<file path="src/rtl/bch_pkg.sv">
// Shared constants and state type for the BCH decoder channel scheduler.
package bch_pkg;

   localparam int unsigned BCH_N     = 63;
   localparam int unsigned BCH_K     = 51;
   localparam int unsigned BIT_CNT_W = 6;

   typedef enum logic [1:0] {
      ST_ARB   = 2'd0,
      ST_FEED  = 2'd1,
      ST_DRAIN = 2'd2
   } t_sched_state;

   // Index of the final beat of an n-beat phase, sized for the beat counter
   function automatic logic [BIT_CNT_W-1:0] last_beat(input int unsigned n);
      return BIT_CNT_W'(n - 1);
   endfunction

endpackage

</file>
<file path="src/rtl/rr_arbiter.sv">
// Combinational round-robin pick: first requester at or after the pointer, cyclically.
module rr_arbiter #(
   parameter int unsigned NUM_CH = 4,
   parameter int unsigned CH_W   = $clog2(NUM_CH)
) (
   input  logic [NUM_CH-1:0] i_req,
   input  logic [CH_W-1:0]   i_ptr,
   output logic [CH_W-1:0]   o_grant,
   output logic              o_any_req
);

   int unsigned w_idx;
   logic        w_found;

   always_comb begin
      o_grant   = '0;
      w_found   = 1'b0;
      w_idx     = 0;
      o_any_req = |i_req;
      for (int unsigned i = 0; i < NUM_CH; i++) begin
         w_idx = 32'(i_ptr) + i;
         if (w_idx >= NUM_CH) begin
            w_idx = w_idx - NUM_CH;
         end
         if (!w_found && i_req[CH_W'(w_idx)]) begin
            w_found = 1'b1;
            o_grant = CH_W'(w_idx);
         end
      end
   end

endmodule

</file>
<file path="src/rtl/bch_scheduler.sv">
// Time-shares one serial BCH(63,51) decoder across NUM_CH codeword channels.
// Optional per-channel completed-frame counters: define BCH_SCHED_STATS_EN.
module bch_scheduler
   import bch_pkg::*;
#(
   parameter int unsigned NUM_CH = 4,
   parameter int unsigned CH_W   = $clog2(NUM_CH)
) (
   input  logic              clk,
   input  logic              rst,
   input  logic [NUM_CH-1:0] ch_valid,
   input  logic [NUM_CH-1:0] ch_data,
   output logic [NUM_CH-1:0] ch_ready,
   output logic              dec_in_valid,
   output logic              dec_in_data,
   input  logic              dec_in_ready,
   input  logic              dec_out_valid,
   input  logic              dec_out_data,
   output logic              dec_out_ready,
   output logic              out_valid,
   output logic              out_data,
   output logic              out_last,
   output logic [CH_W-1:0]   out_ch,
   input  logic              out_ready,
   output logic              busy
`ifdef BCH_SCHED_STATS_EN
   ,
   output logic [15:0]       frame_cnt [NUM_CH]
`endif
);

   localparam logic [BIT_CNT_W-1:0] N_LAST = last_beat(BCH_N);
   localparam logic [BIT_CNT_W-1:0] K_LAST = last_beat(BCH_K);

   t_sched_state           r_state;
   t_sched_state           w_next_state;
   logic [CH_W-1:0]        r_grant;
   logic [CH_W-1:0]        r_rr_ptr;
   logic [BIT_CNT_W-1:0]   r_bit_cnt;
   logic [CH_W-1:0]        w_arb_grant;
   logic                   w_any_req;
   logic                   w_feed_beat;
   logic                   w_drain_beat;
   logic                   w_phase_end;

   rr_arbiter #(
      .NUM_CH (NUM_CH),
      .CH_W   (CH_W)
   ) u_rr_arbiter (
      .i_req     (ch_valid),
      .i_ptr     (r_rr_ptr),
      .o_grant   (w_arb_grant),
      .o_any_req (w_any_req)
   );

   assign w_feed_beat  = (r_state == ST_FEED)  & ch_valid[r_grant] & dec_in_ready;
   assign w_drain_beat = (r_state == ST_DRAIN) & dec_out_valid & out_ready;
   assign w_phase_end  = (w_feed_beat & (r_bit_cnt == N_LAST)) |
                         (w_drain_beat & (r_bit_cnt == K_LAST));

   always_ff @(posedge clk or negedge rst) begin
      if (!rst) begin
         r_state <= ST_ARB;
      end else begin
         r_state <= w_next_state;
      end
   end

   always_comb begin
      w_next_state = r_state;
      case (r_state)
         ST_ARB:   if (w_any_req) w_next_state = ST_FEED;
         ST_FEED:  if (w_feed_beat && (r_bit_cnt == N_LAST)) w_next_state = ST_DRAIN;
         ST_DRAIN: if (w_drain_beat && (r_bit_cnt == K_LAST)) w_next_state = ST_ARB;
         default:  w_next_state = ST_ARB;
      endcase
   end

   // Only the granted channel is ever connected; everything else idles at 0.
   always_comb begin
      ch_ready      = '0;
      dec_in_valid  = 1'b0;
      dec_in_data   = 1'b0;
      dec_out_ready = 1'b0;
      out_valid     = 1'b0;
      out_data      = 1'b0;
      out_last      = 1'b0;
      case (r_state)
         ST_FEED: begin
            dec_in_valid      = ch_valid[r_grant];
            dec_in_data       = ch_data[r_grant];
            ch_ready[r_grant] = dec_in_ready;
         end
         ST_DRAIN: begin
            out_valid     = dec_out_valid;
            out_data      = dec_out_data;
            dec_out_ready = out_ready;
            out_last      = (r_bit_cnt == K_LAST) & dec_out_valid;
         end
         default: ;
      endcase
   end

   assign out_ch = r_grant;
   assign busy   = (r_state != ST_ARB);

   // Grant capture, round-robin pointer advance and beat counting
   always_ff @(posedge clk or negedge rst) begin
      if (!rst) begin
         r_grant   <= '0;
         r_rr_ptr  <= '0;
         r_bit_cnt <= '0;
      end else begin
         if ((r_state == ST_ARB) && w_any_req) begin
            r_grant  <= w_arb_grant;
            r_rr_ptr <= (w_arb_grant == CH_W'(NUM_CH - 1)) ? '0 : w_arb_grant + CH_W'(1);
         end
         if (w_phase_end) begin
            r_bit_cnt <= '0;
         end else if (w_feed_beat || w_drain_beat) begin
            r_bit_cnt <= r_bit_cnt + BIT_CNT_W'(1);
         end
      end
   end

`ifdef BCH_SCHED_STATS_EN
   logic [15:0] r_frame_cnt [NUM_CH];

   always_ff @(posedge clk or negedge rst) begin
      if (!rst) begin
         for (int unsigned i = 0; i < NUM_CH; i++) begin
            r_frame_cnt[i] <= '0;
         end
      end else if (out_last && out_ready) begin
         r_frame_cnt[r_grant] <= r_frame_cnt[r_grant] + 16'd1;
      end
   end

   assign frame_cnt = r_frame_cnt;
`endif

endmodule

</file>
<file path="config.mk">
export PLATFORM = asap7
export DESIGN_NAME = bch_scheduler
export DESIGN_NICKNAME = d
export VERILOG_FILES = /design/src/rtl/bch_pkg.sv /design/src/rtl/rr_arbiter.sv /design/src/rtl/bch_scheduler.sv
export SDC_FILE = /design/constraint.sdc
export NUM_CORES = 1
export LEC_CHECK = 0
export BUFFER_PORTS_ARGS = -buffer_cell BUFx2_ASAP7_75t_R
export CAP_MARGIN = 10
export CELL_PAD_IN_SITES_DETAIL_PLACEMENT = 2
export CELL_PAD_IN_SITES_GLOBAL_PLACEMENT = 2
export CORE_ASPECT_RATIO = 0.6
export CORE_MARGIN = 1
export CORE_UTILIZATION = 31
export CORNER = WC
export CTS_CLUSTER_DIAMETER = 50
export DETAILED_ROUTE_END_ITERATION = 8
export GPL_ROUTABILITY_DRIVEN = 0
export PLACE_DENSITY = 0.84
export SKIP_LAST_GASP = 1
export SLEW_MARGIN = 20
export SYNTH_ARGS = -nofsm -noshare
export SYNTH_HDL_FRONTEND = slang
export SYNTH_SLANG_ARGS = --single-unit
</file>
<file path="constraint.sdc">
# times in ps, capacitances in fF
create_clock -name clk -period 450 [get_ports clk]
set_clock_uncertainty 15 [all_clocks]
set_input_delay 135 -clock clk [delete_from_list [all_inputs] [get_ports clk]]
set_output_delay 135 -clock clk [all_outputs]
set_load 3 [all_outputs]
</file>
==> Word-level counts from Yosys, hierarchy flattened <==
Index checks and enable logic that the tools add are counted.
{ "op_classes": {"eq_ne": 8, "order_cmp": 10, "add_sub_neg": 9, "n_reduce_logical": 16, "muxes": 39, "bitwise_logic": 9} }
{ "op_table": {"columns": ["operator", "n"], "rows": [
  ["2-bit 2-to-1 mux", 12],
  ["1-bit 2-to-1 mux", 16],
  ["2-bit by 3-bit less-than comparator with 1-bit output, second input constant", 5],
  ["1-bit binary-select mux with 2-bit select", 6],
  ["6-bit == test, second input constant", 2],
  ["6-bit 2-to-1 mux", 2],
  ["3-bit greater-or-equal comparator, second input constant", 3],
  ["2-bit by 1-bit subtractor with 2-bit output, second input constant", 4],
  ["1-bit AND", 7],
  ["1-bit logical AND", 7],
  ["2-bit by 2-bit adder with 3-bit output, second input constant", 2],
  ["6-bit by 1-bit adder with 6-bit output, second input constant", 1],
  ["2-bit one-hot mux with 3 select lines", 1],
  ["4-bit AND", 1],
  ["2-bit == test, second input constant", 2],
  ["4-bit 2-to-1 mux", 1],
  ["2-bit by 1-bit != test with 1-bit output, second input constant", 2],
  ["2-bit nonzero test", 2],
  ["4-bit OR reduction", 1],
  ["2-bit by 1-bit adder with 3-bit output, second input constant", 1],
  ["2-bit by 3-bit greater-or-equal comparator with 1-bit output, second input constant", 1],
  ["1-bit logical NOT", 3],
  ["3-bit AND reduction", 1],
  ["2-bit by 1-bit adder with 2-bit output, second input constant", 1],
  ["7 further kinds", 7]
]} }
{ "totals": {"out_inout_bits": 13, "in_bits": 14, "regBits": 12, "word_cells": 95} }

==> Depth between registers and ports, before layout <==
Gate-level depths: netlist of run 1.
{ "logic_depth": {"word_depth": 16, "ltp_mapped": 8, "depth_no_buf": 6} }

==> Modules after synthesis <==
From an unflattened synthesis of run 1, not the netlist that was laid out.
{ "hier_totals": {"cells_unflattened": 110, "area_unflattened_um2": 13.661} }
{ "modules_own_cells": {"columns": ["mod", "seq_area_each_um2", "area_each_um2", "cells_each", "n_inst"], "rows": [
  ["bch_scheduler", 4.549, 12.466, 97, 1],
  ["rr_arbiter", 0.000, 1.196, 13, 1]
]} }

==> Worst setup path before layout of run 1 <==
OpenSTA, ideal clock, no wires.
{ "synth_path": {"kind": "input-to-output", "startpoint": "input port ch_data[1]", "endpoint": "output port dec_in_data", "path_buffers": 1, "t_arrival_ps": 312.1, "path_stages": 5, "path_slack_ps": -12.1, "required_ps": 300.0, "cell_sequence": "AND2x2 AO21x1 OR2x2 OA211x2 BUFx2"} }
{ "synth_via": {"elab_chain_len": 3} }
{ "synth_lines": {"columns": ["element", "line_no", "rtl"], "rows": [
  ["start, declared", "bch_scheduler.sv:12", "input logic [NUM_CH-1:0] ch_data,"],
  ["1-bit binary-select mux with 2-bit select", "bch_scheduler.sv:91", "dec_in_data = ch_data[r_grant];"],
  ["1-bit 2-to-1 mux (implied by the code)", "bch_scheduler.sv:91", null],
  ["1-bit 2-to-1 mux", "bch_scheduler.sv:88", "case (r_state)"],
  ["end, declared", "bch_scheduler.sv:15", "output logic dec_in_data,"]
]} }
No other way between the ends. The select of a mux whose other input is x is not followed.

==> Worst setup path in the final report of run 1 <==
{ "layout_path": {"startpoint": "register r_grant[1], in the netlist out_ch[1]", "endpoint": "output port dec_in_valid"} }
{ "layout_via": {"elab_chain_len": 3} }
{ "layout_lines": {"columns": ["element", "line_no", "rtl"], "rows": [
  ["start, declared", "bch_scheduler.sv:37", "logic [CH_W-1:0] r_grant;"],
  ["start signal, assigned", "bch_scheduler.sv:115", "r_grant <= w_arb_grant;"],
  ["1-bit binary-select mux with 2-bit select", "bch_scheduler.sv:90", "dec_in_valid = ch_valid[r_grant];"],
  ["1-bit 2-to-1 mux (implied by the code)", "bch_scheduler.sv:90", null],
  ["1-bit 2-to-1 mux", "bch_scheduler.sv:88", null],
  ["end, declared", "bch_scheduler.sv:14", "output logic dec_in_valid,"]
]} }
No other way between the ends. The select of a mux whose other input is x is not followed.

==> summary.txt, run 1 <==
Logic synthesis
  • Post-synthesis register bit count: 12
  • Simple-gate area share of the yosys netlist: roughly a quarter
  • Post-Syn Area per Cell: 0.128 sq um
  • Asr flop ratio synth: 100%
  • Yosys warns: 1
  • Synth Cell Area: 14.7 sq um
  • Compound-cell area share of the yosys netlist: 26.9%
  • Post-synthesis cell type count: 32
  • Top FF cell, synth: DFFASRHQNx1
  • Synth area leader: DFFASRHQNx1
  • Commonest cells post-synth: INVx1 (16), DFFASRHQNx1 (12), AND3x1 (11), AO21x1 (8), AND2x2 (7)
  • Most frequent cell after synthesis: INVx1
  • Post-synthesis adder-cell area fraction: 0%
  • Synth top area share: 31.0%
  • Synth area leaders: DFFASRHQNx1 (31%), AND3x1 (6.6%), BUFx6f (6.0%)
  • Largest family of logic cells by synthesized area: compound AO/OA/AOI/OAI gates
  • XOR/XNOR Fraction of Synth Area: 2.18%
  • Sequential element share of the synthesized area: 31.0%
  • Syn Inst Count: 115

Place
  • DP Area: 19.1 sq um
  • IO Port Bufs: 26
  • DP Cell Count: roughly 210
  • Hpwl dp: roughly 320 um
  • Setup WS pre-CTS: -45.4 ps

Detailed routing
  • 1st-iter DRT viols: 39
  • DRC violation count after routing: 0
  • Final ANT Viol Nets: 0
  • Routed Wire Length: ~610 um
  • Vias per cell: about 6.8
  • Drt pass-1 iters: 2
  • DR WL/cell: approximately 2.7 um
  • Via Count: 1,540

Die
  • Total die area: about 80 sq um
  • Die height: 7.33 um
  • Initial Util: 32.3%
  • Die Wd: 10.9 um
  • Core ar.: 45.4 sq um
  • Num rows: 19
  • IO Pins: 27

Outcome
  • Status: finished, violations left
  • Failing checks: negative setup slack

STA
  • Slew @ Worst Pin: 96.9 ps
  • Final setup fails: 14
  • Post-route setup slack: -94.1 ps
  • Peak Freq: 1.84 GHz
  • Fin crit share: 121%
  • Slew margin rel.: 69.7%
  • Fin crit period: 544 ps
  • Final hold viol count: 0
  • Max Slew Vio Count: 0
  • RSZ-0062 raised after global routing: true

Cells and area
  • P&R area growth vs syn: 45.2%
  • Final Non-Filler Cells: 228
  • # nets final: 206
  • Share of cells above drive strength 1: between 50% and 60%
  • # diodes: 0
  • Core Util, Final: 46.9%
  • Post-route cell area: approximately 21 sq um

Worst setup path
  • Critical path required time: approximately 300 ps
  • CP endpoint kind: output pin
  • Worst R2R Path Depth: 8
  • Crit path DAT: 394 ps
  • Crit-path max FO: 6
  • Crit start category: register
  • CP Class: reg -> out

Flow run
  • Max capacitance violation total: 0

Power and ir drop
  • Lkg Pwr: roughly 0.26 uW
  • Power, Total: approximately 220 uW
  • Worst vdd ir: 3.00 mV
  • PD cells: 10,300 nW/um^2

Clocking
  • Hold_buf cts: 0
  • CTS clk-pin slew, worst paths: 38 ps
  • H-tree levels: 1
  • CTS tree: done
  • CTS root buf: BUFx2
  • Clk sinks: 12
  • Cts bufs inserted: 3
  • Clock Path Buffers: 2
  • Clk Latency, worst-skew pair: 62 ps

GRT
  • Gr usage total: 8.25%
  • Vias in the first global route: 1,399
  • Largest net degree at the start of global routing: 13
  • Gr ovfl total: 0
  • Global-route wire length before repair: 803 um

Hold path
  • Hold Crit Class: in -> async
==> power breakdown <==
group          leakage [uW]  internal, uW  switching, uW  total [uW]
Sequential           0.0299          41.0           10.1        51.2
Clock               0.00283          5.36           8.19        13.6
Combinational         0.226          78.1           76.0         154
Total                 0.258           124           94.3         219
==> timing repair <==
action	4_1_cts	5_1_grt
hold endpoints to repair	0	0
gates resized for setup	11	20
gates cloned	1	0
endpoints found under the setup margin	11	19
setup buffers	10	7
pin swaps	5	9
==> worst max-delay path: stages, from the launching register on <==
cell         delay, ps
DFFASRHQNx1        118
BUFx3               50
INVx4               18
AOI211x1            30
OR4x1               65
INVx1               18
BUFx3               32
==> state kept, by name, summed over array words and instances (netlist names) <==
name / flops
r_bit_cnt: 6
out_ch: 2
r_rr_ptr: 2
r_state: 2
==> through the flow <==
| step | setup TNS (ps) | hold WS (ps) |
|---|---|---|
| 6_report | -546 | 58.1 |
| 5_1_grt | -699 | 54.3 |
| 4_1_cts | -398 | 59.4 |
| 3_5_place_dp | -144 | 87.5 |
| 3_3_place_gp | -111 | 84.3 |
| 2_1_floorplan | -6.80 | 86.7 |
==> cells by family after synthesis <==
logic type                count (synthesis)
buffers and inverters                    27
other                                     1
and+or+nand+nor                          41
DFF                                      12
xor gates and xnor gates                  2
AOI/OAI and AO/OA                        32
==> cell type report <==
cell class                      count  area, sq um
Tie cell                           12        0.525
Inverter                           18        0.962
Tap cell                           38         1.11
Clock buffer                        3        0.219
Multi-Input combinational cell     76         8.40
Fill cell                         310         24.1
Sequential cell                    12         4.55
Timing Repair Buffer               69         5.55
==> placed cells by master, fill, tap and decap left out, types with 4 or more instances in the layout <==
master and count:
BUFx3 16, AND2x2 7, INVx1 12, OA211x2 6, BUFx6f 4, AND3x1 10
DFFASRHQNx1 12, BUFx2 52, OAI21x1 5, TIEHIx1 12, NOR2x1 4, AO21x1 8
==> final timing paths <==
check                             from      endpoint  slack [ps]
min in group clk           r_rr_ptr[0]   r_rr_ptr[0]         113
max reg2reg                  out_ch[1]  r_bit_cnt[0]         -41
max                          out_ch[1]  dec_in_valid         -94
min reg2reg                r_rr_ptr[0]   r_rr_ptr[0]         113
max in group asynchronous          rst   r_rr_ptr[0]         330
min                                rst     out_ch[1]          58
==> per-layer routing <==
| metal | wire length [um] | GRT usage (%) |
|---|---|---|
| M2 | 247 | 18.0 |
| M3 | 300 | 18.4 |
| M6 | 0 | 0 |
| M4 | 51 | 1.98 |
| M7 | 0 | 0 |
| M5 | 12 | 1.36 |
Power figures use the tool's default switching activity.
==> run 2, diff against run 1 <==
--- a/config.mk
+++ b/config.mk
@@ -5,6 +5,7 @@
 export SDC_FILE = /design/constraint.sdc
 export NUM_CORES = 1
 export LEC_CHECK = 0
+export ABC_AREA = 1
 export BUFFER_PORTS_ARGS = -buffer_cell BUFx2_ASAP7_75t_R
 export CAP_MARGIN = 10
 export CELL_PAD_IN_SITES_DETAIL_PLACEMENT = 2
==> run 2 against run 1 <==
The flow still finishes with violations (negative setup slack). Sequential share of layout area fell by 4.7 points. Total power rose by 62%. Cell area rose by 28%. Worst hold slack got worse by 4.5 ps. First-iteration DRC count fell by 18%. Global-route usage rose by 0.96 points. Final cell count rose by 26%. Clock-buffer cell count rose by 1. Flip-flop and latch count did not move. Register-to-register slack barely moved. Wire length rose by 23%.
==> summary.txt, run 2 <==
Outcome
  • Status: finished, violations left (unchanged)
  • Failing checks: negative setup slack (unchanged)

Power and ir drop
  • Int Power: 178 uW (was 124 uW)
  • PD cells: 13,000 nW/um^2 (was 10,300 nW/um^2)
  • Comb pwr share: 79.5% (was 70.5%)
  • Reg power frac: 14.8% (was 23.4%)
  • Worst vdd ir: 4.38 mV (was 3.00 mV)
  • Switching Share: 49.6% (was 43.1%)
  • Clk network pwr share: 5.7% (was 6.2%)
  • Lkg Pwr: 0.328 uW (was 0.258 uW)
  • Psw: 176 uW (was 94.3 uW)
  • Power, Total: 355 uW (was 219 uW)

Cells and area
  • Largest Register: r_bit_cnt (unchanged)
  • Commonest non-fill, non-tap cell in the layout: BUFx2 (unchanged)
  • Filler cell count: 376 (was 310)
  • Most frequent cells in the layout: BUFx2 (52), BUFx3 (25), NAND2x1 (24), INVx1 (13) (was BUFx2 (52), BUFx3 (16), INVx1 (12), DFFASRHQNx1 (12), TIEHIx1 (12))
  • # diodes: 0 (unchanged)
  • Final Non-Filler Cells: 288 (was 228)
  • Max FFs per register: 6 (unchanged)
  • P&R area growth vs syn: 52.1% (was 45.2%)
  • Register area: 4.55 sq um (unchanged)
  • Share of cells above drive strength 1: 50.0% (was 57.9%)
  • Multi-input logic area: 12.2 sq um (was 8.40 sq um)
  • # nets final: 261 (was 206)

STA
  • Post-route setup slack: -60.1 ps (was -94.1 ps)
  • Max Slew Vio Count: 0 (unchanged)
  • Final setup fails: 20 (was 14)
  • Slew @ Worst Pin: 87.0 ps (was 96.9 ps)
  • Fin crit share: 113% (was 121%)
  • RSZ-0062 raised after global routing: true (unchanged)
  • Fin crit period: 510 ps (was 544 ps)
  • Peak Freq: 1.96 GHz (was 1.84 GHz)
  • Final hold viol count: 0 (unchanged)
  • Slew margin rel.: 72.8% (was 69.7%)

Die
  • Core ar.: 55.4 sq um (was 45.4 sq um)
  • IO Pins: 27 (unchanged)
  • Num rows: 21 (was 19)
  • Initial Util: 32.5% (was 32.3%)
  • Die Wd: 11.8 um (was 10.9 um)
  • Total die area: 93.6 sq um (was 79.8 sq um)
  • Die height: 7.90 um (was 7.33 um)

GRT
  • Gr ovfl total: 0 (unchanged)
  • Largest net degree at the start of global routing: 13 (unchanged)
  • M4 usage: 2.95% (was 1.98%)
  • M2 GRT Util: 20.8% (was 18.0%)
  • M3 Track Usage GR: 19.4% (was 18.4%)
  • Vias in the first global route: 1,767 (was 1,399)
  • Busiest grt layer: M2 (was M3)
  • Gr usage total: 9.21% (was 8.25%)
  • Global-route wire length before repair: 1.03 mm (was 803 um)

Clocking
  • CTS tree: done (unchanged)
  • Clk Latency, worst-skew pair: 64 ps (was 62 ps)
  • Hold_buf cts: 0 (unchanged)
  • Cts bufs inserted: 3 (unchanged)
  • H-tree levels: 1 (unchanged)
  • Clock Path Buffers: 2 (unchanged)
  • CTS root buf: BUFx2 (unchanged)
  • Clk sinks: 12 (unchanged)
  • CTS clk-pin slew, worst paths: 41 ps (was 38 ps)

Worst setup path
  • Crit-path max FO: 2 (was 6)
  • Reg-to-reg setup timing slack: -41 ps (about the same)
  • CP startpoint: out_ch[0] (was out_ch[1])
  • CP Class: reg -> out (unchanged)
  • CP endpoint kind: output pin (unchanged)
  • Reg-to-Reg Start: out_ch[0] (was out_ch[1])
  • Crit path DAT: 360 ps (was 394 ps)
  • Critical path required time: 300 ps (about the same)
  • Crit start category: register (unchanged)

Hold path
  • Hold Crit Class: in -> async (unchanged)

Logic synthesis
  • Synth top area share: 25.3% (was 31.0%)
  • Top FF cell, synth: DFFASRHQNx1 (unchanged)
  • Commonest cells post-synth: NAND2x1 (30), INVx1 (18), AOI21x1 (12), DFFASRHQNx1 (12), NOR2x1 (12) (was INVx1 (16), DFFASRHQNx1 (12), AND3x1 (11), AO21x1 (8), AND2x2 (7))
  • Asr flop ratio synth: 100% (unchanged)
  • Sequential element share of the synthesized area: 25.3% (was 31.0%)
  • Synth area leader: DFFASRHQNx1 (unchanged)
  • Yosys warns: 1 (unchanged)
  • Most frequent cell after synthesis: NAND2x1 (was INVx1)
  • Post-synthesis cell type count: 30 (was 32)
  • Syn Inst Count: 153 (was 115)
  • Post-Syn Area per Cell: 0.118 sq um (was 0.128 sq um)
  • Post-synthesis register bit count: 12 (unchanged)
  • Synth Cell Area: 18.0 sq um (was 14.7 sq um)
  • Synth area leaders: DFFASRHQNx1 (25%), NAND2x1 (15%), AOI21x1 (7.8%) (was DFFASRHQNx1 (31%), AND3x1 (6.6%), BUFx6f (6.0%))

Detailed routing
  • Via Count: 1,831 (was 1,540)
  • DR WL M4: 85 um (was 51 um)
  • Final ANT Viol Nets: 0 (unchanged)
  • Wl on M2: 292 um (was 247 um)
  • Vias per cell: 6.36 (was 6.75)
  • Drt pass-1 iters: 2 (unchanged)
  • Routed Wire Length: 752 um (was 611 um)
  • DR WL/cell: 2.61 um (was 2.68 um)
  • M3 routed WL: 366 um (was 300 um)
  • DRC violation count after routing: 0 (unchanged)
  • 1st-iter DRT viols: 32 (was 39)

Place
  • DP Cell Count: 261 (was 209)
  • IO Port Bufs: 26 (unchanged)
  • Setup WS pre-CTS: -44.3 ps (was -45.4 ps)
  • Hpwl dp: 415 um (was 324 um)

Flow run
  • Max capacitance violation total: 0 (unchanged)
run 2: logic make-up (layout without fill, tap and decap cells):
logic type                count (synthesis)  after routing  synth area share [%]
AOI/OAI and AO/OA                        31             31                  19.1
xor gates and xnor gates                  3              3                  2.91
buffers and inverters                    29            111                  10.5
DFF                                      12             12                  25.3
other                                     1             12                 0.243
and+or+nand+nor                          77             77                  41.9
run 2: worst paths after layout:
check,to,cells past startpoint
setup / recovery,dec_in_valid,6
max in group asynchronous,r_rr_ptr[0],1
hold reg to reg,r_bit_cnt[4],2
hold / removal,r_state[1],1
min in group clk,r_bit_cnt[4],2
setup reg to reg,r_bit_cnt[0],9
run 2: power by group through the flow:
stage / combinational (uW) / clock, uW / sequential [uW]
6_report: 282 / 20.3 / 52.4
5_1_grt: 292 / 21.4 / 52.9
4_1_cts: 251 / 19.7 / 52.0
3_5_place_dp: 217 / 0 / 55.9
3_3_place_gp: 213 / 0 / 55.4
2_1_floorplan: 164 / 0 / 52.6
run 2: critical path: stages (launching register included):
cell,delay (ps)
DFFASRHQNx1,112
BUFx3,46
BUFx3,31
NAND2x1,14
AO21x1,36
AOI21x1,18
BUFx3,37
run 2: area by class of cell:
cell class | instances | share of cell area [%]
flip-flops and latches | 12 | 16.6
inverters | 23 | 4.69
well taps | 42 | 4.47
tie cells | 12 | 1.92
multi-input cells | 111 | 44.5
clock buffers | 4 | 1.44
repair buffers | 84 | 26.4
run 2: per-stage QoR:
stage,util [%],cell area (sq um),hold WS [ps],setup TNS [ps]
floorplan,-,18.5,87.4,-11.0
CTS,47.0,26.1,56.5,-226
detailed placement,42.7,23.7,93.6,-191
global route,49.4,27.4,52.7,-750
global placement,42.7,23.7,92.5,-124
finish,49.4,27.4,53.6,-523
run 2: what timing repair did:
action	in CTS	in global routing
resized for setup	23	28
pin swaps	23	25
setup buffers	17	8
setup endpoints to repair	11	24
cloned	1	0
run 2: per-layer routing:
metal,vias to the layer above,share of wire (%)
M7,-,0
M6,0,0
M5,0,1.1
M4,16,11
M3,115,49
M2,1043,39
M1,657,-
==> run 3, diff against run 2 <==
--- a/config.mk
+++ b/config.mk
@@ -11,13 +11,14 @@
 export CELL_PAD_IN_SITES_DETAIL_PLACEMENT = 2
 export CELL_PAD_IN_SITES_GLOBAL_PLACEMENT = 2
 export CORE_ASPECT_RATIO = 0.6
-export CORE_MARGIN = 1
 export CORE_UTILIZATION = 31
 export CORNER = WC
 export CTS_CLUSTER_DIAMETER = 50
 export DETAILED_ROUTE_END_ITERATION = 8
 export GPL_ROUTABILITY_DRIVEN = 0
 export PLACE_DENSITY = 0.84
+export REMOVE_ABC_BUFFERS = 1
+export SKIP_CTS_REPAIR_TIMING = 1
 export SKIP_LAST_GASP = 1
 export SLEW_MARGIN = 20
 export SYNTH_ARGS = -nofsm -noshare
==> run 3 against run 2 <==
Maximum frequency increased by 2.8%. Critical endpoint is now ch_ready[3]. Clock-buffer cell count unchanged. Via count decreased by 4.0%. Wire length decreased by 12%. Cell area down 4.3%. Largest power group unchanged. Clock power down 2%. Critical path type unchanged. First-iteration DRC count up 9.4%. Worst hold slack improved by 2.2 ps. Flip-flop and latch count is the same. Global-route usage fell by 2.6 points. The run still ends with negative setup slack unresolved.
==> summary.txt, run 3 (synthesis gave the netlist of run 2 again) <==
Outcome
  • Status: finished, violations left (unchanged)
  • Failing checks: negative setup slack (unchanged)

GRT
  • Vias in the first global route: 1,549 (was 1,767)
  • M3 Track Usage GR: 12.5% (was 19.4%)
  • M4 usage: 1.30% (was 2.95%)
  • Gr usage total: 6.61% (was 9.21%)
  • Gr ovfl total: 0 (unchanged)
  • Largest net degree at the start of global routing: 13 (unchanged)
  • Busiest grt layer: M2 (unchanged)
  • M2 GRT Util: 17.3% (was 20.8%)
  • Global-route wire length before repair: 783 um (was 1.03 mm)

STA
  • Max Slew Vio Count: 0 (unchanged)
  • RSZ-0062 raised after global routing: true (unchanged)
  • Fin crit period: 496 ps (was 510 ps)
  • Final setup fails: 18 (was 20)
  • Fin crit share: 110% (was 113%)
  • Final hold viol count: 0 (unchanged)
  • Slew margin rel.: 71.3% (was 72.8%)
  • Peak Freq: 2.02 GHz (was 1.96 GHz)
  • Final Hold Slack: 55.8 ps (was 53.6 ps)
  • Post-route setup slack: -46.1 ps (was -60.1 ps)
  • Slew @ Worst Pin: 92.0 ps (was 87.0 ps)

Power and ir drop
  • Reg power frac: 15.8% (was 14.8%)
  • PD cells: 12,700 nW/um^2 (was 13,000 nW/um^2)
  • Int Power: 166 uW (was 178 uW)
  • Worst vdd ir: 4.04 mV (was 4.38 mV)
  • Comb pwr share: 78.2% (was 79.5%)
  • Psw: 166 uW (was 176 uW)
  • Switching Share: 50.0% (was 49.6%)
  • Clk network pwr share: 6.0% (was 5.7%)
  • Lkg Pwr: 0.299 uW (was 0.328 uW)

Clocking
  • Clock Path Buffers: 2 (unchanged)
  • CTS clk-pin slew, worst paths: 38 ps (was 41 ps)
  • H-tree levels: 1 (unchanged)
  • Clk sinks: 12 (unchanged)
  • Cts bufs inserted: 3 (unchanged)
  • Clk Latency, worst-skew pair: 63 ps (was 64 ps)
  • CTS tree: done (unchanged)
  • CTS root buf: BUFx2 (unchanged)

Detailed routing
  • DR WL/cell: 2.33 um (was 2.61 um)
  • Vias per cell: 6.19 (was 6.36)
  • Via Count: 1,758 (was 1,831)
  • DRC violation count after routing: 0 (unchanged)
  • 1st-iter DRT viols: 35 (was 32)
  • Drt pass-1 iters: 3 (was 2)
  • Routed Wire Length: 662 um (was 752 um)
  • Final ANT Viol Nets: 0 (unchanged)

Worst setup path
  • WP buf/inv: 2 (was 3)
  • CP endpoint kind: output pin (unchanged)
  • Worst path cell trace: INVx1 -> AND5x1 -> BUFx2 (was BUFx3 -> BUFx3 -> NAND2x1 -> AO21x1 -> AOI21x1 -> BUFx3)
  • Critical-path top delay cell: DFFASRHQNx1 (unchanged)
  • Crit path DAT: 346 ps (was 360 ps)
  • Max incr delay on CP: 129 ps (was 112 ps)
  • Crit start category: register (unchanged)
  • Critical path required time: 300 ps (about the same)
  • CP Class: reg -> out (unchanged)
  • CP top delay family: flip-flops (was buffers and inverters)
  • Crit-path max FO: 5 (was 2)

Die
  • Die height: 7.90 um (unchanged)
  • IO Pins: 27 (unchanged)
  • Core ar.: 55.4 sq um (unchanged)
  • Total die area: 93.6 sq um (unchanged)
  • Die Wd: 11.8 um (unchanged)
  • Num rows: 21 (unchanged)
  • Initial Util: 32.5% (unchanged)

Cells and area
  • P&R area growth vs syn: 45.5% (was 52.1%)
  • Filler cell count: 398 (was 376)
  • Largest Register: r_bit_cnt (unchanged)
  • Core Util, Final: 47.3% (was 49.4%)
  • Most frequent cells in the layout: BUFx2 (59), NAND2x1 (26), BUFx3 (19), INVx1 (16) (was BUFx2 (52), BUFx3 (25), NAND2x1 (24), INVx1 (13))
  • # diodes: 0 (unchanged)
  • Commonest non-fill, non-tap cell in the layout: BUFx2 (unchanged)
  • # nets final: 257 (was 261)
  • Max FFs per register: 6 (unchanged)
  • Share of cells above drive strength 1: 46.7% (was 50.0%)

Flow run
  • Max capacitance violation total: 0 (unchanged)

Place
  • Hpwl dp: 395 um (was 415 um)
  • IO Port Bufs: 26 (unchanged)

Hold path
  • Hold Crit Class: in -> async (unchanged)
## run 3: changes by cell type in the layout (fill, tap and decap cells not counted), sizes merged
cell / change
BUF: -4
## run 3: worst paths after layout
path	start	end	slack, ps	cells after the start
min in group clk	r_bit_cnt[4]	r_bit_cnt[4]	96	2
setup / recovery	out_ch[1]	ch_ready[3]	-46	3
hold / removal	rst	r_state[1]	56	1
setup reg to reg	r_rr_ptr[0]	r_rr_ptr[1]	-35	11
max in group asynchronous	rst	r_bit_cnt[5]	336	1
hold reg to reg	r_bit_cnt[4]	r_bit_cnt[4]	96	2
## run 3: cell type report
| class | instances | area (sq um) | share of cell area (%) |
|---|---|---|---|
| Clock buffer | 4 | 0.394 | 1.50 |
| Inverter | 23 | 1.20 | 4.56 |
| Multi-Input combinational cell | 111 | 11.8 | 45.2 |
| Sequential cell | 12 | 4.55 | 17.4 |
| Tap cell | 42 | 1.22 | 4.67 |
| Tie cell | 12 | 0.525 | 2.00 |
| Timing Repair Buffer | 80 | 6.47 | 24.7 |
## run 3: per-stage QoR
stage	setup WS [ps]	cell area, sq um	instances	power (uW)	TNS, ps
2_1_floorplan	-64.0	17.7	158	206	-184
3_3_place_gp	-32.1	23.6	260	267	-149
3_5_place_dp	-42.3	23.6	260	271	-213
4_1_cts	-49.0	24.0	264	293	-318
5_1_grt	-56.9	26.2	284	343	-644
6_report	-46.1	26.2	284	333	-445
## run 3: power groups by stage
stage | sequential (uW) | clock [uW] | combinational, uW
CTS | 52.1 | 20.0 | 221
global placement | 52.4 | 0 | 215
detailed placement | 52.8 | 0 | 218
floorplan | 59.8 | 0 | 147
finish | 52.6 | 19.9 | 260
global route | 53.1 | 21.2 | 269
## run 3: worst reg2reg max path: cells and delay by family, from the launching register on
| family | cells | stage delay (ps) |
|---|---|---|
| AND/OR/NAND/NOR | 6 | 166 |
| AO/OA/AOI/OAI | 2 | 77 |
| flip-flops | 1 | 98 |
| buffers and inverters | 3 | 105 |
## run 3: metal layers
layer  vias up  wire (um)
M6           0          0
M4          16         54
M2        1000        282
M7           -          0
M3          94        312
M1         648          -
M5           0         12
